## src/rtl/motor_duty_scheduler.sv

```systemverilog
// Left/right motor duty scheduler: one time-shared saturating adder computes
// base+corr and base-corr per update tick, with a staleness watchdog and enable gate.

module saturating_adder_signed_unsigned #(
    parameter int W = 8
) (
    input  logic [W-1:0] a,
    input  logic [W:0]   b,
    output logic [W-1:0] sum
);
    logic [W+1:0] full;

    // NOTE: every always_comb output gets a value on every path, so no latch is inferred.
    always_comb begin
        full = {2'b00, a} + {b[W], b};
        if (full[W+1]) begin
            sum = '0;
        end else if (full[W]) begin
            sum = '1;
        end else begin
            sum = full[W-1:0];
        end
    end
endmodule

module motor_duty_scheduler #(
    parameter int UNSIGNED_WIDTH = 8,
    parameter int TIMEOUT_TICKS  = 4
) (
    input  logic                      clk_in,
    input  logic                      rst_n_in,
    input  logic                      update_tick_in,
    input  logic                      enable_in,
    input  logic [UNSIGNED_WIDTH-1:0] base_speed_in,
    input  logic [UNSIGNED_WIDTH:0]   correction_in,
    input  logic                      correction_valid_in,
    output logic                      correction_ready_out,
    output logic [UNSIGNED_WIDTH-1:0] duty_left_out,
    output logic [UNSIGNED_WIDTH-1:0] duty_right_out,
    output logic                      duty_valid_out,
    output logic                      stale_out,
    output logic                      overrun_out
);
    localparam int W  = UNSIGNED_WIDTH;
    localparam int CW = $clog2(TIMEOUT_TICKS + 1);
    localparam logic [CW-1:0] TIMEOUT_C    = CW'(TIMEOUT_TICKS);
    localparam logic [W:0]    CORR_MIN     = {1'b1, {W{1'b0}}};
    localparam logic [W:0]    CORR_NEG_SAT = {1'b0, {W{1'b1}}};

    typedef enum logic [1:0] {IDLE, CALC_L, CALC_R, COMMIT} state_t;
    state_t state_q, state_d;

    logic [W:0]    corr_q;
    logic [W:0]    neg_corr;
    logic [W:0]    adder_b;
    logic [W-1:0]  adder_sum;
    logic [W-1:0]  left_q;
    logic [CW-1:0] wd_count_q;
    logic          accepted_q;
    logic          accept;
    logic          start;
    logic          force_zero;

    assign accept     = correction_valid_in && correction_ready_out;
    assign start      = update_tick_in && (state_q == IDLE);
    assign stale_out  = (wd_count_q == TIMEOUT_C);
    assign force_zero = stale_out || !enable_in;

    // -(-2^W) does not fit in W+1 signed bits, so it clamps to the largest positive value.
    assign neg_corr = (corr_q == CORR_MIN) ? CORR_NEG_SAT : (~corr_q + 1'b1);
    assign adder_b  = (state_q == CALC_R) ? neg_corr : corr_q;

    saturating_adder_signed_unsigned #(.W(W)) u_adder (
        .a   (base_speed_in),
        .b   (adder_b),
        .sum (adder_sum)
    );

    always_comb begin
        state_d = state_q;
        case (state_q)
            IDLE:    if (update_tick_in) state_d = CALC_L;
            CALC_L:  state_d = CALC_R;
            CALC_R:  state_d = COMMIT;
            COMMIT:  state_d = IDLE;
            default: state_d = IDLE;
        endcase
    end

    // NOTE: sequential state uses non-blocking assignments so every register samples pre-edge values.
    always_ff @(posedge clk_in or negedge rst_n_in) begin
        if (!rst_n_in) begin
            state_q              <= IDLE;
            correction_ready_out <= 1'b0;
        end else begin
            state_q              <= state_d;
            correction_ready_out <= (state_d == IDLE) || (state_d == COMMIT);
        end
    end

    // A tick with no accept since the previous tick ages the correction.
    always_ff @(posedge clk_in or negedge rst_n_in) begin
        if (!rst_n_in) begin
            corr_q     <= '0;
            wd_count_q <= '0;
            accepted_q <= 1'b0;
        end else begin
            if (accept) begin
                corr_q <= correction_in;
            end
            if (start) begin
                accepted_q <= 1'b0;
                if (accept) begin
                    wd_count_q <= '0;
                end else if (!accepted_q && (wd_count_q != TIMEOUT_C)) begin
                    wd_count_q <= wd_count_q + 1'b1;
                end
            end else if (accept) begin
                accepted_q <= 1'b1;
                wd_count_q <= '0;
            end
        end
    end

    always_ff @(posedge clk_in or negedge rst_n_in) begin
        if (!rst_n_in) begin
            left_q         <= '0;
            duty_left_out  <= '0;
            duty_right_out <= '0;
            duty_valid_out <= 1'b0;
            overrun_out    <= 1'b0;
        end else begin
            if (state_q == CALC_L) begin
                left_q <= adder_sum;
            end
            // The right result goes straight to the output so duties land three cycles after the tick.
            if (state_q == CALC_R) begin
                duty_left_out  <= force_zero ? '0 : left_q;
                duty_right_out <= force_zero ? '0 : adder_sum;
            end
            duty_valid_out <= (state_q == CALC_R);
            overrun_out    <= update_tick_in && (state_q != IDLE);
        end
    end
endmodule

```

## config.mk

```make
export PLATFORM = asap7
export DESIGN_NAME = motor_duty_scheduler
export DESIGN_NICKNAME = d
export VERILOG_FILES = /design/src/rtl/motor_duty_scheduler.sv
export SDC_FILE = /design/constraint.sdc
export NUM_CORES = 1
export LEC_CHECK = 0
export BUFFER_PORTS_ARGS = -buffer_cell BUFx2_ASAP7_75t_R
export CORE_MARGIN = 1
export CORE_UTILIZATION = 45
export CORNER = TC
export CTS_BUF_LIST = BUFx16f_ASAP7_75t_R
export DETAILED_ROUTE_END_ITERATION = 6
export GPL_TIMING_DRIVEN = 0
export PLACE_DENSITY = 0.65
export SYNTH_ARGS = -nofsm -noshare
export SYNTH_HDL_FRONTEND = slang
export SYNTH_HIERARCHICAL = 1
export SYNTH_MINIMUM_KEEP_SIZE = 0
export SYNTH_SLANG_ARGS = --single-unit
```

## constraint.sdc

```tcl
# times in ps, capacitances in fF
create_clock -name clk_in -period 700 [get_ports clk_in]
set_clock_uncertainty 10 [all_clocks]
set_input_delay 35 -clock clk_in [delete_from_list [all_inputs] [get_ports clk_in]]
set_output_delay 35 -clock clk_in [all_outputs]
set_load 3 [all_outputs]
```

### Word-level counts from Yosys, hierarchy flattened

Index checks and enable logic that the tools add are counted.

* flip-flop bits (word level): 42
* latch bits: 0
* bits in writable memories: 0
* bits in read-only memories: 0
* input bits: 22
* memories kept: 0

* $add $sub $neg: 3
* multipliers: 0
* divide/modulo/power cells: 0
* order comparisons: 0
* equal/unequal tests: 7
* shifts and indexed selects: 0
* muxes and demuxes: 14
* bitwise logic cells: 1
* reductions and logical operators: 14

Operators with widths (count)
* $mux W8: 4
* $mux W9: 2
* $mux W3: 4
* $add A9 B9 Y10: 1
* $add A9 B1 Y9 const B: 1
* $eq A9 B9 Y1 const B: 1
* $not A9 Y9: 1
* $pmux W2 S4: 1
* $eq A2 B2 Y1 const B: 3
* $reduce_bool A2 Y1: 3
* $logic_and A1 B1 Y1: 4
* $logic_not A2 Y1: 2
* $add A3 B1 Y3 const B: 1
* $eq A3 B3 Y1 const B: 1
* $ne A3 B3 Y1 const B: 1
* $eq A2 B1 Y1 const B: 1
* $logic_not A1 Y1: 2
* $logic_or A1 B1 Y1: 2
* $mux W1: 2
* $mux W2: 1
* $reduce_and A2 Y1: 1

### Logic depth before layout (Yosys ltp)

Gate-level depths: netlist of the first run.

* depth after elaboration: 8
* mapped depth: 15
* depth with buffers taken out: 14

### Hierarchy

Netlist of the first run, hierarchy kept.

By module, submodules not included
* motor_duty_scheduler: instances 1, cells an instance 184, area an instance 28.693 µm², sequential area each 15.921 µm²
* saturating_adder_signed_unsigned: instances 1, cells an instance 61, area an instance 7.567 µm², sequential area each 0.000 µm²

### Least setup slack after synthesis of the first run

No wires, ideal clock.

* path type: reg2reg
* from: register state_q[1]
* to: register left_q[1]
* arrival: 453.3 ps
* slack: 228.3 ps
* cell stages (with the launch flop): 16
* buffers on the path: 2
* clock period less this slack: 471.7 ps
* cells stage by stage: DFFASRHQNx1 > INVx2 > NAND2x2 > INVx2 > BUFx6f > AO21x1 > AO21x2 > FAx1 > INVx1 > MAJx2 > OA211x2 > OR3x1 > BUFx6f > AO21x2 > OR3x1 > OA21x2

* cells in the longest elaborated chain, start to end: 5

Ends and longest elaborated chain
* start, declared: line 51 `state_t state_q, state_d;`
* start signal, assigned: line 96 `state_q <= state_d;`
* $eq A2 B2 Y1 (*): line 71 `assign adder_b = (state_q == CALC_R) ? neg_corr : corr_q;`
* $mux W9 (*): line 71
* net adder_b[1]: line 55 `logic [W:0] adder_b;`
* $add A9 B9 Y10 (*): line 15 `full = {2'b00, a} + {b[W], b};`
* $mux W8: line 18 `end else if (full[W]) begin`
* $mux W8 (*): line 16 `if (full[W+1]) begin`
* net adder_sum[1]: line 56 `logic [W-1:0] adder_sum;`
* end signal, assigned: line 134 `left_q <= adder_sum;`
* end, declared: line 57 `logic [W-1:0] left_q;`

Mark *: on every way through the listed nets, which the timed path passes. The rest lies on a longest branch.
A chain may end at the register's enable or synchronous reset.

### Worst setup path after layout of the first run

Same ends and word-level chain as after synthesis.

==> results of run 1 <==
## flip-flops by register name, summed over array words and instances, names as in the netlist
signal / cells
left_q: 8
duty_valid_out: 1
overrun_out: 1
duty_left_out: 8
corr_q: 9
state_q: 2
accepted_q: 1
wd_count_q: 3
correction_ready_out: 1
duty_right_out: 8
## worst max-delay path, cell delays in order (launching register included)
cell and delay (ps):
DFFASRHQNx1 82, INVx2 26, NAND2x2 35, INVx2 21, AND4x2 31, OR2x2 31
AND2x2 24, FAx1 29, INVx1 20, MAJx2 31, OA211x2 33, OR3x1 32
BUFx6f 22, AO21x2 26, OR3x1 29, OA21x2 18
## per-layer routing
| metal | track usage (%) | up-vias |
|---|---|---|
| M1 | - | 969 |
| M7 | 0 | - |
| M4 | 2.676 | 25 |
| M5 | 2.332 | 0 |
| M3 | 14.33 | 95 |
| M2 | 12.32 | 1304 |
| M6 | 0 | 0 |
## power by group through the flow
stage	sequential, uW	combinational (uW)	clock, uW
after global placement	136	332	0
after floorplan	133	295	0
final	135	333	78.9
after CTS	135	335	79.2
after detailed placement	137	335	0
after global routing	138	350	81.7
## final timing paths
check	from	to	depth (start not counted)
setup / recovery	state_q[1]$_DFF_PN0_	left_q[1]$_DFFE_PN0P_	15
hold / removal	correction_in[3]	corr_q[3]$_DFFE_PN0P_	2
setup reg to reg	state_q[1]$_DFF_PN0_	left_q[1]$_DFFE_PN0P_	15
hold reg to reg	left_q[5]$_DFFE_PN0P_	duty_left_out[5]$_DFFE_PN0P_	1
max in group asynchronous	rst_n_in	duty_right_out[7]$_DFFE_PN0P_	1
min in group asynchronous	rst_n_in	wd_count_q[1]$_DFFE_PN0P_	1
## stage by stage
stage	hold WS, ps	instance area [um2]	total power, uW
after floorplan	3.837	38.05	428.7
final	6.146	44.67	547.2
after global placement	43.78	42.84	468.0
after CTS	5.244	44.67	549.8
after detailed placement	43.03	42.84	471.3
after global routing	4.579	44.67	569.3
## timing repair
item	in CTS	in global routing
endpoints found under the setup margin	0	0
hold endpoints to repair	1	0
hold buffers	1	0
## cell type report
type | instances | area (um2) | share of cell area, %
Multi-Input combinational cell | 156 | 17.85 | 39.95
Tie cell | 42 | 1.837 | 4.112
Sequential cell | 42 | 15.92 | 35.64
Clock inverter | 3 | 0.1604 | 0.3590
Buffer | 7 | 0.6998 | 1.567
Timing Repair Buffer | 41 | 2.989 | 6.691
Clock buffer | 5 | 1.604 | 3.590
Tap cell | 64 | 1.866 | 4.178
Inverter | 39 | 1.750 | 3.916
## kinds of logic after synthesis
group                    Yosys count
XOR/XNOR                          16
AO/OA/AOI/OAI                     78
flip-flops                        42
other                              1
adder cells (fa/ha/maj)            5
AND/OR/NAND/NOR                   57
buffers and inverters             46
## layout by cell type, fill, tap and decap left out, types with 9 or more instances in the layout
cell type / Yosys / final
AND3x1: 12 / 12
DFFASRHQNx1: 42 / 42
INVx1: 36 / 37
AO21x1: 27 / 27
NOR2x1: 10 / 10
BUFx2: 2 / 43
AO22x1: 11 / 11
TIEHIx1: 1 / 42
OR2x2: 9 / 9
XOR2x2: 9 / 9
==> metrics.txt, run 1 <==
cts bufs inserted 5; run status complete, no violations; critical path arrival 535 ps; Worst Setup End Kind flop; top layer used by detailed routing M5; Total Wirelength 612 um; largest family of logic cells by synthesized area compound AO/OA/AOI/OAI gates; share of async-settable or async-resettable flops after synthesis 100.0%; post-synth design cell area 36.26 um2; final-report max-slew violation count 0; non-filler cells in the finished layout 399; horizontal extent of the die 10.98 um; Synth Flop Type DFFASRHQNx1; register area share after synthesis 43.91%; synth top area cells DFFASRHQNx1, AO21x1, INVx1; vias in the first global route 2316; kind of start point of the critical path flop; placement row count 32; vias per cell 5.997; area fraction in and, or, nand and nor cells after synthesis 14.96%; Initial DRT Pass Iterations 2; Yosys reg bits 42; Global Route Usage Sum 6.515%; Leakage Power 0.02933 uW; leading cell type by number of instances after synthesis DFFASRHQNx1; pwr dens 12250 nW/um2; count of maximum capacitance violations 0; Clk pwr share 14.4%; Worst IR Drop VDD 3247 uV; final cell utilization of the core 58.03%; ant diodes 0; number of endpoints with negative hold slack in the final report 0; Core Footprint 76.98 um2; share of the clock period used by the worst path 72.72%; compound-cell area share of the yosys netlist 25.09%; post-layout min period 509.1 ps; cell count after synthesis 245; half-perimeter wire length after detailed placement 488.4 um; DR DRC count 0; count of warnings emitted by yosys 33; count of boundary I/O pins 42; Resized cells post-CTS 0; clock tree from TritonCTS built; share of the synthesized netlist area taken by xor and xnor gates 7.157%; headroom to the max-slew limit 42.92%; net switching power 208.7 uW; RD Place Congestion 0.5152; number of placed instances, taps included 390; cell types with the highest counts after synthesis DFFASRHQNx1, INVx1, AO21x1; number of distinct library cells after synthesis 37; area share of the leading cell type in the synthesized netlist 43.91%; Starting Density 47.10%; remaining antenna violation count 0; Worst-path clk slew 12 ps; Layout fillers 447; Detailed Route Iter0 Violations 70; count of clock tree sinks 42; final setup margin 190.9 ps; Die Y-Extent 10.98 um; slew at the pin closest to its max-slew limit 182.7 ps; total die area 120.5 um2; worst-skew pair later-pin latency 40 ps; total setup buffers inserted after CTS 0; maximum fanout encountered on the critical timing path 10; average routed wire per standard cell 1.534 um; post-synthesis to final-layout area growth 23.20%; Flop pwr share 24.7%; H-Tree Depth 2; startpoint-to-endpoint class of the critical path reg2reg; total routed wire length on the M2 layer 217 um; cell type with the highest aggregate area in the netlist DFFASRHQNx1; total number of vias 2393; part of the total power dissipated in combinational logic 60.9%; Place WS 192.3 ps; M4 wire len 47 um; layout net count 357; IO buf count 40; Clk Tree Root Cell BUFx16f; switching share of power 38.13%; area share of fa/ha/maj cells after synthesis 2.010%; data required time of the critical path 725 ps; Sum Neg Setup Slack 0 ps; Mean Syn Cell Area 0.1480 um2; pin count of the biggest net entering global routing 43; fraction of layout cells with a size suffix above 1 37.31%; Peak Freq 1964 MHz; setup repair after global routing missed its margin false; routed length on M3 323 um; Internal Dissipation 338.5 uW; worst hold path class in2reg; number of endpoints failing setup at the final stage 0; remaining global-route overflow 0; CTS max path bufs 2; global-route wire length before repair 1023 um; FF-to-FF setup slack 191 ps
Power figures use the tool's default switching activity.
==> inputs of run 2 (changes only) <==
==> constraint.sdc (replaced) <==
# times in ps, capacitances in fF
create_clock -name clk_in -period 480 [get_ports clk_in]
set_clock_uncertainty 10 [all_clocks]
set_input_delay 24 -clock clk_in [delete_from_list [all_inputs] [get_ports clk_in]]
set_output_delay 24 -clock clk_in [all_outputs]
set_load 3 [all_outputs]
==> run 2 against run 1 <==
Compared with the run above: utilization rose by 1.9 points; power rose by 51%; critical path type unchanged; via count rose by 2.9%; worst hold slack got worse by 2.1 ps.
==> metrics.txt, run 2 (synthesized netlist as in run 1, its figures left out) <==
pwr dens 17910 nW/um2 (+46%); final-report max-slew violation count 0 (unchanged); Core Footprint 76.98 um2 (unchanged); top layer used by detailed routing M5; final setup margin 11.97 ps (-179.0 ps); Place WS -27.72 ps (-220.0 ps); post-detailed-placement cell area 42.84 um2 (unchanged); clock tree from TritonCTS built; startpoint-to-endpoint class of the critical path reg2reg; total power after layout 825.8 uW (+51%); total die area 120.5 um2 (unchanged); cts bufs inserted 5 (unchanged); remaining antenna violation count 0 (unchanged); horizontal extent of the die 10.98 um (unchanged); maximum fanout encountered on the critical timing path 8 (-2); worst-skew pair later-pin latency 41 ps (about the same); headroom to the max-slew limit 43.08% (+0.17 points); count of maximum capacitance violations 0 (unchanged); Leakage Power 0.03129 uW (+6.7%); post-synthesis to final-layout area growth 27.14%; M4 wire len 46 um (-2.1%); final cell utilization of the core 59.89% (+1.9 points); share of the clock period used by the worst path 97.51% (+25 points); data required time of the critical path 492 ps (-233 ps); global-route wire length before repair 1031 um (+0.78%); Die Y-Extent 10.98 um (unchanged); Initial DRT Pass Iterations 3 (+1); average routed wire per standard cell 1.520 um (-0.87%); Layout fillers 446 (-0.22%); IO buf count 40 (unchanged); run status complete, no violations; flip-flop count of the largest register, all copies and words added 9 (unchanged); Clk Tree Root Cell BUFx16f; placement row count 32 (unchanged); Detailed Route Iter0 Violations 76 (+8.6%); critical path arrival 480 ps (-54 ps); Worst-path clk slew 12 ps (about the same); routed length on M3 340 um (+5.3%); remaining global-route overflow 0 (unchanged); slew at the pin closest to its max-slew limit 182.1 ps (-0.5311 ps); Worst IR Drop VDD 4761 uV (+47%); setup repair after global routing missed its margin false; kind of start point of the critical path flop; Worst Setup End Kind flop; Peak Freq 2137 MHz (+8.8%); total routed wire length on the M2 layer 220 um (+1.4%); count of clock tree sinks 42 (unchanged); number of endpoints with negative hold slack in the final report 0 (unchanged); CTS max path bufs 2 (unchanged); worst hold path class in2reg; half-perimeter wire length after detailed placement 488.4 um (unchanged); vias per cell 5.933 (-1.1%); most frequent standard cell in the layout excluding fill and tap cells BUFx2; Global Route Usage Sum 6.561% (+0.047 points); pin count of the biggest net entering global routing 43 (unchanged); number of endpoints failing setup at the final stage 0 (unchanged); number of placed instances, taps included 390 (unchanged); RD Place Congestion 0.5152 (unchanged); post-layout min period 468.0 ps (-41.04 ps); DR DRC count 0 (unchanged); total number of vias 2462 (+2.9%); non-filler cells in the finished layout 415 (+4.0%); H-Tree Depth 2 (unchanged); fin area 46.10 um2 (+3.2%); Total Wirelength 631 um (+3.1%); count of boundary I/O pins 42 (unchanged); Starting Density 47.10% (unchanged); fraction of layout cells with a size suffix above 1 40.17% (+2.9 points); layout net count 373 (+4.5%); vias in the first global route 2329 (+0.56%); most frequent cells in the layout BUFx2, DFFASRHQNx1, TIEHIx1; ant diodes 0 (unchanged); register name with the most flops corr_q
## run 2: worst paths after layout
path	startpoint	to	slack (ps)	cells past startpoint
setup / recovery	corr_q[1]$_DFFE_PN0P_	left_q[1]$_DFFE_PN0P_	12	14
hold / removal	update_tick_in	correction_ready_out$_DFF_PN0_	4	3
setup reg to reg	corr_q[1]$_DFFE_PN0P_	left_q[1]$_DFFE_PN0P_	12	14
hold reg to reg	duty_left_out[7]$_DFFE_PN0P_	duty_left_out[7]$_DFFE_PN0P_	47	1
max in group asynchronous	rst_n_in	left_q[7]$_DFFE_PN0P_	414	1
min in group asynchronous	rst_n_in	correction_ready_out$_DFF_PN0_	6	1
## run 2: per-stage QoR
step	hold slack (ps)	TNS, ps
2_1_floorplan	-7.163	0
3_5_place_dp	32.03	-94.31
3_3_place_gp	32.78	-76.47
5_1_grt	4.740	0
4_1_cts	3.349	0
6_report	3.997	0
## run 2: timing repair
item                       in CTS  in global routing
hold buffers                    3                  0
pin swaps                       1                  6
gates resized for setup         0                  1
cloned                          0                  0
setup endpoints to repair      16                  3
setup buffers                   3                 12
hold endpoints to repair        4                  0
## run 2: routing by layer
metal  vias up  GRT usage (%)
M7           -              0
M6           0              0
M5           0          2.332
M4          26          2.676
M3          92          14.36
M2        1344          12.54
M1        1000              -
## run 2: cell type report
type / count / area, um2 / area share, %
Clock buffer: 5 / 1.604 / 3.479
Buffer: 6 / 0.6124 / 1.328
Multi-Input combinational cell: 156 / 17.90 / 38.84
Inverter: 39 / 1.750 / 3.795
Sequential cell: 42 / 15.92 / 34.54
Tap cell: 64 / 1.866 / 4.048
Timing Repair Buffer: 58 / 4.447 / 9.646
Clock inverter: 3 / 0.1604 / 0.3479
Tie cell: 42 / 1.837 / 3.985
## run 2: worst max-delay path, cell delays in order (launching register included)
cell and delay (ps):
DFFASRHQNx1 65, AND4x2 46, AND3x4 31, AND4x2 46, OR2x2 31, AND2x4 22
FAx1 22, INVx1 20, MAJx2 26, OA211x2 27, OR3x1 18, BUFx6f 20
AO21x2 23, OR3x1 16, OA21x2 21
## run 2: power by group
| group | switching, uW | internal (uW) | total (uW) |
|---|---|---|---|
| Clock | 41.4 | 73.3 | 115 |
| Combinational | 239 | 280 | 519 |
| Sequential | 29.8 | 162 | 192 |
==> inputs of run 3 (changes only) <==
--- a/config.mk
+++ b/config.mk
@@ -9,12 +9,13 @@
 export CORE_MARGIN = 1
 export CORE_UTILIZATION = 45
 export CORNER = TC
-export CTS_BUF_LIST = BUFx16f_ASAP7_75t_R
 export DETAILED_ROUTE_END_ITERATION = 6
 export GPL_TIMING_DRIVEN = 0
+export MAX_ROUTING_LAYER = M5
 export PLACE_DENSITY = 0.65
 export SYNTH_ARGS = -nofsm -noshare
 export SYNTH_HDL_FRONTEND = slang
 export SYNTH_HIERARCHICAL = 1
 export SYNTH_MINIMUM_KEEP_SIZE = 0
 export SYNTH_SLANG_ARGS = --single-unit
+export TNS_END_PERCENT = 5
==> run 3 against run 2 <==
Compared with the run above: setup slack lost 0.25 ps; non-clock buffer count grew 14; critical path depth shrank 1; power shrank 7.3%; sequential power is essentially flat; fmax is essentially flat.
==> metrics.txt, run 3 (synthesized netlist as in run 1, its figures left out) <==
CTS max path bufs 2 (unchanged); average routed wire per standard cell 1.492 um (-1.9%); hold slack final 2.685 ps (-1.312 ps); Detailed Route Iter0 Violations 66 (-13%); final-report max-slew violation count 0 (unchanged); worst hold path class in2async; Total Wirelength 640 um (+1.4%); setup repair after global routing missed its margin false; remaining global-route overflow 0 (unchanged); DR DRC count 0 (unchanged); slowest cell on the critical path DFFASRHQNx1; Peak Freq 2135 MHz (about the same); Global Route Usage Sum 8.700% (+2.1 points); cell repeated most along the worst path OR3x1; share of the clock period used by the worst path 97.56% (about the same); Core Footprint 76.98 um2 (unchanged); count of maximum capacitance violations 0 (unchanged); run status complete, no violations; fin area 46.06 um2 (about the same); slew at the pin closest to its max-slew limit 181.9 ps (-0.2096 ps); Leakage Power 0.03030 uW (-3.1%); Clk Tree Root Cell BUFx2; half-perimeter wire length after detailed placement 488.4 um (unchanged); Worst Setup End Kind flop; placement row count 32 (unchanged); fraction of layout cells with a size suffix above 1 43.01% (+2.8 points); final setup margin 11.72 ps (-0.2528 ps); Worst-path clk slew 39 ps (+27 ps); maximum fanout encountered on the critical timing path 8 (unchanged); critical path arrival 512 ps (+31 ps); clock tree from TritonCTS built; headroom to the max-slew limit 43.15% (+0.066 points); Die Y-Extent 10.98 um (unchanged); most frequent standard cell in the layout excluding fill and tap cells BUFx2; worst-skew pair later-pin latency 54 ps (+14 ps); count of boundary I/O pins 42 (unchanged); total die area 120.5 um2 (unchanged); ordered list of cells on the worst path AND4x2 -> BUFx3 -> OR3x1 -> OA211x2 -> OR3x2 -> XOR2x1 -> AND4x1 -> OA211x2 -> OR3x1 -> BUFx6f -> AO21x2 -> OR3x1 -> OA21x2; kind of start point of the critical path flop; pin count of the biggest net entering global routing 43 (unchanged); startpoint-to-endpoint class of the critical path reg2reg; Sum Neg Setup Slack 0 ps (unchanged); number of endpoints with negative hold slack in the final report 0 (unchanged); post-synthesis to final-layout area growth 27.02% (about the same); horizontal extent of the die 10.98 um (unchanged); Place WS -27.84 ps (-0.1120 ps); Starting Density 47.10% (unchanged); number of endpoints failing setup at the final stage 0 (unchanged); post-detailed-placement cell area 42.84 um2 (unchanged); H-Tree Depth 2 (unchanged); vias in the first global route 2407 (+3.3%); data required time of the critical path 523 ps (+31 ps); critical path buffer and inverter count 2 (unchanged); cts bufs inserted 5 (unchanged); post-layout min period 468.3 ps (+0.2528 ps); delay contributed by the slowest stage of the critical path 68 ps (+3 ps); register name with the most flops corr_q; global-route wire length before repair 1067 um (+3.5%); Worst IR Drop VDD 4024 uV (-15%); Layout fillers 434 (-2.7%); remaining antenna violation count 0 (unchanged); vias per cell 5.935 (about the same); layout net count 387 (+3.8%); Initial DRT Pass Iterations 4 (+1); count of clock tree sinks 42 (unchanged); top cell family by delay on the critical path simple AND/OR/NAND/NOR gates; FF-to-FF setup slack 12 ps (about the same); flip-flop count of the largest register, all copies and words added 9 (unchanged); most frequent cells in the layout BUFx2, DFFASRHQNx1, TIEHIx1; ant diodes 0 (unchanged); RD Place Congestion 0.5298 (+2.8%); IO buf count 40 (unchanged); pwr dens 16620 nW/um2 (-7.2%); total number of vias 2546 (+3.4%); final cell utilization of the core 59.83% (about the same)
-- run 3: cell count changes in the layout (fill, tap and decap cells not counted) --
cell	before	now
BUFx10	0	1
BUFx16f	5	0
BUFx3	17	12
INVx1	37	35
BUFx8	0	1
BUFx2	45	70
AND2x4	1	0
AND2x2	7	8
INVx2	5	4
-- run 3: stage by stage --
stage,total power (uW),cells
2_1_floorplan,625.2,286
3_3_place_gp,682.5,390
3_5_place_dp,687.3,390
4_1_cts,765.3,427
5_1_grt,796.7,429
6_report,765.3,429
-- run 3: path summary, 6_finish.rpt --
kind,start,end,cells after the start
max,corr_q[2]$_DFFE_PN0P_,left_q[1]$_DFFE_PN0P_,13
max reg2reg,corr_q[2]$_DFFE_PN0P_,left_q[1]$_DFFE_PN0P_,13
min in group clk_in,correction_in[2],corr_q[2]$_DFFE_PN0P_,4
max in group asynchronous,rst_n_in,left_q[7]$_DFFE_PN0P_,2
min,rst_n_in,wd_count_q[1]$_DFFE_PN0P_,2
min reg2reg,left_q[5]$_DFFE_PN0P_,duty_left_out[5]$_DFFE_PN0P_,1
-- run 3: power by group --
part           switching (uW)  internal [uW]
Clock                    33.9           28.3
Combinational             238            275
Sequential               29.6            160
-- run 3: timing repair --
action,CTS,global route
setup buffers,7,3
setup endpoints to repair,16,1
hold buffers,22,0
resized for setup,0,1
pin swaps,1,4
endpoints found under the hold margin,53,0
-- run 3: final cells by class --
| type | instances | area (um2) | area share [%] |
|---|---|---|---|
| buffer | 6 | 0.6124 | 1.330 |
| clock buffer | 8 | 0.8165 | 1.773 |
| inverter | 39 | 1.764 | 3.830 |
| multi-input combinational | 156 | 17.85 | 38.75 |
| sequential | 42 | 15.92 | 34.57 |
| tap | 64 | 1.866 | 4.052 |
| tie | 42 | 1.837 | 3.989 |
| timing repair buffer | 72 | 5.395 | 11.71 |
-- run 3: per-layer routing --
metal | up-vias | wire length, um | global-route usage [%]
M2 | 1401 | 224 | 12.71
M4 | 24 | 45 | 2.412
M3 | 93 | 351 | 15.47
M7 | - | 0 | -
M5 | 0 | 18 | 1.578
M6 | 0 | 0 | -
M1 | 1028 | - | -
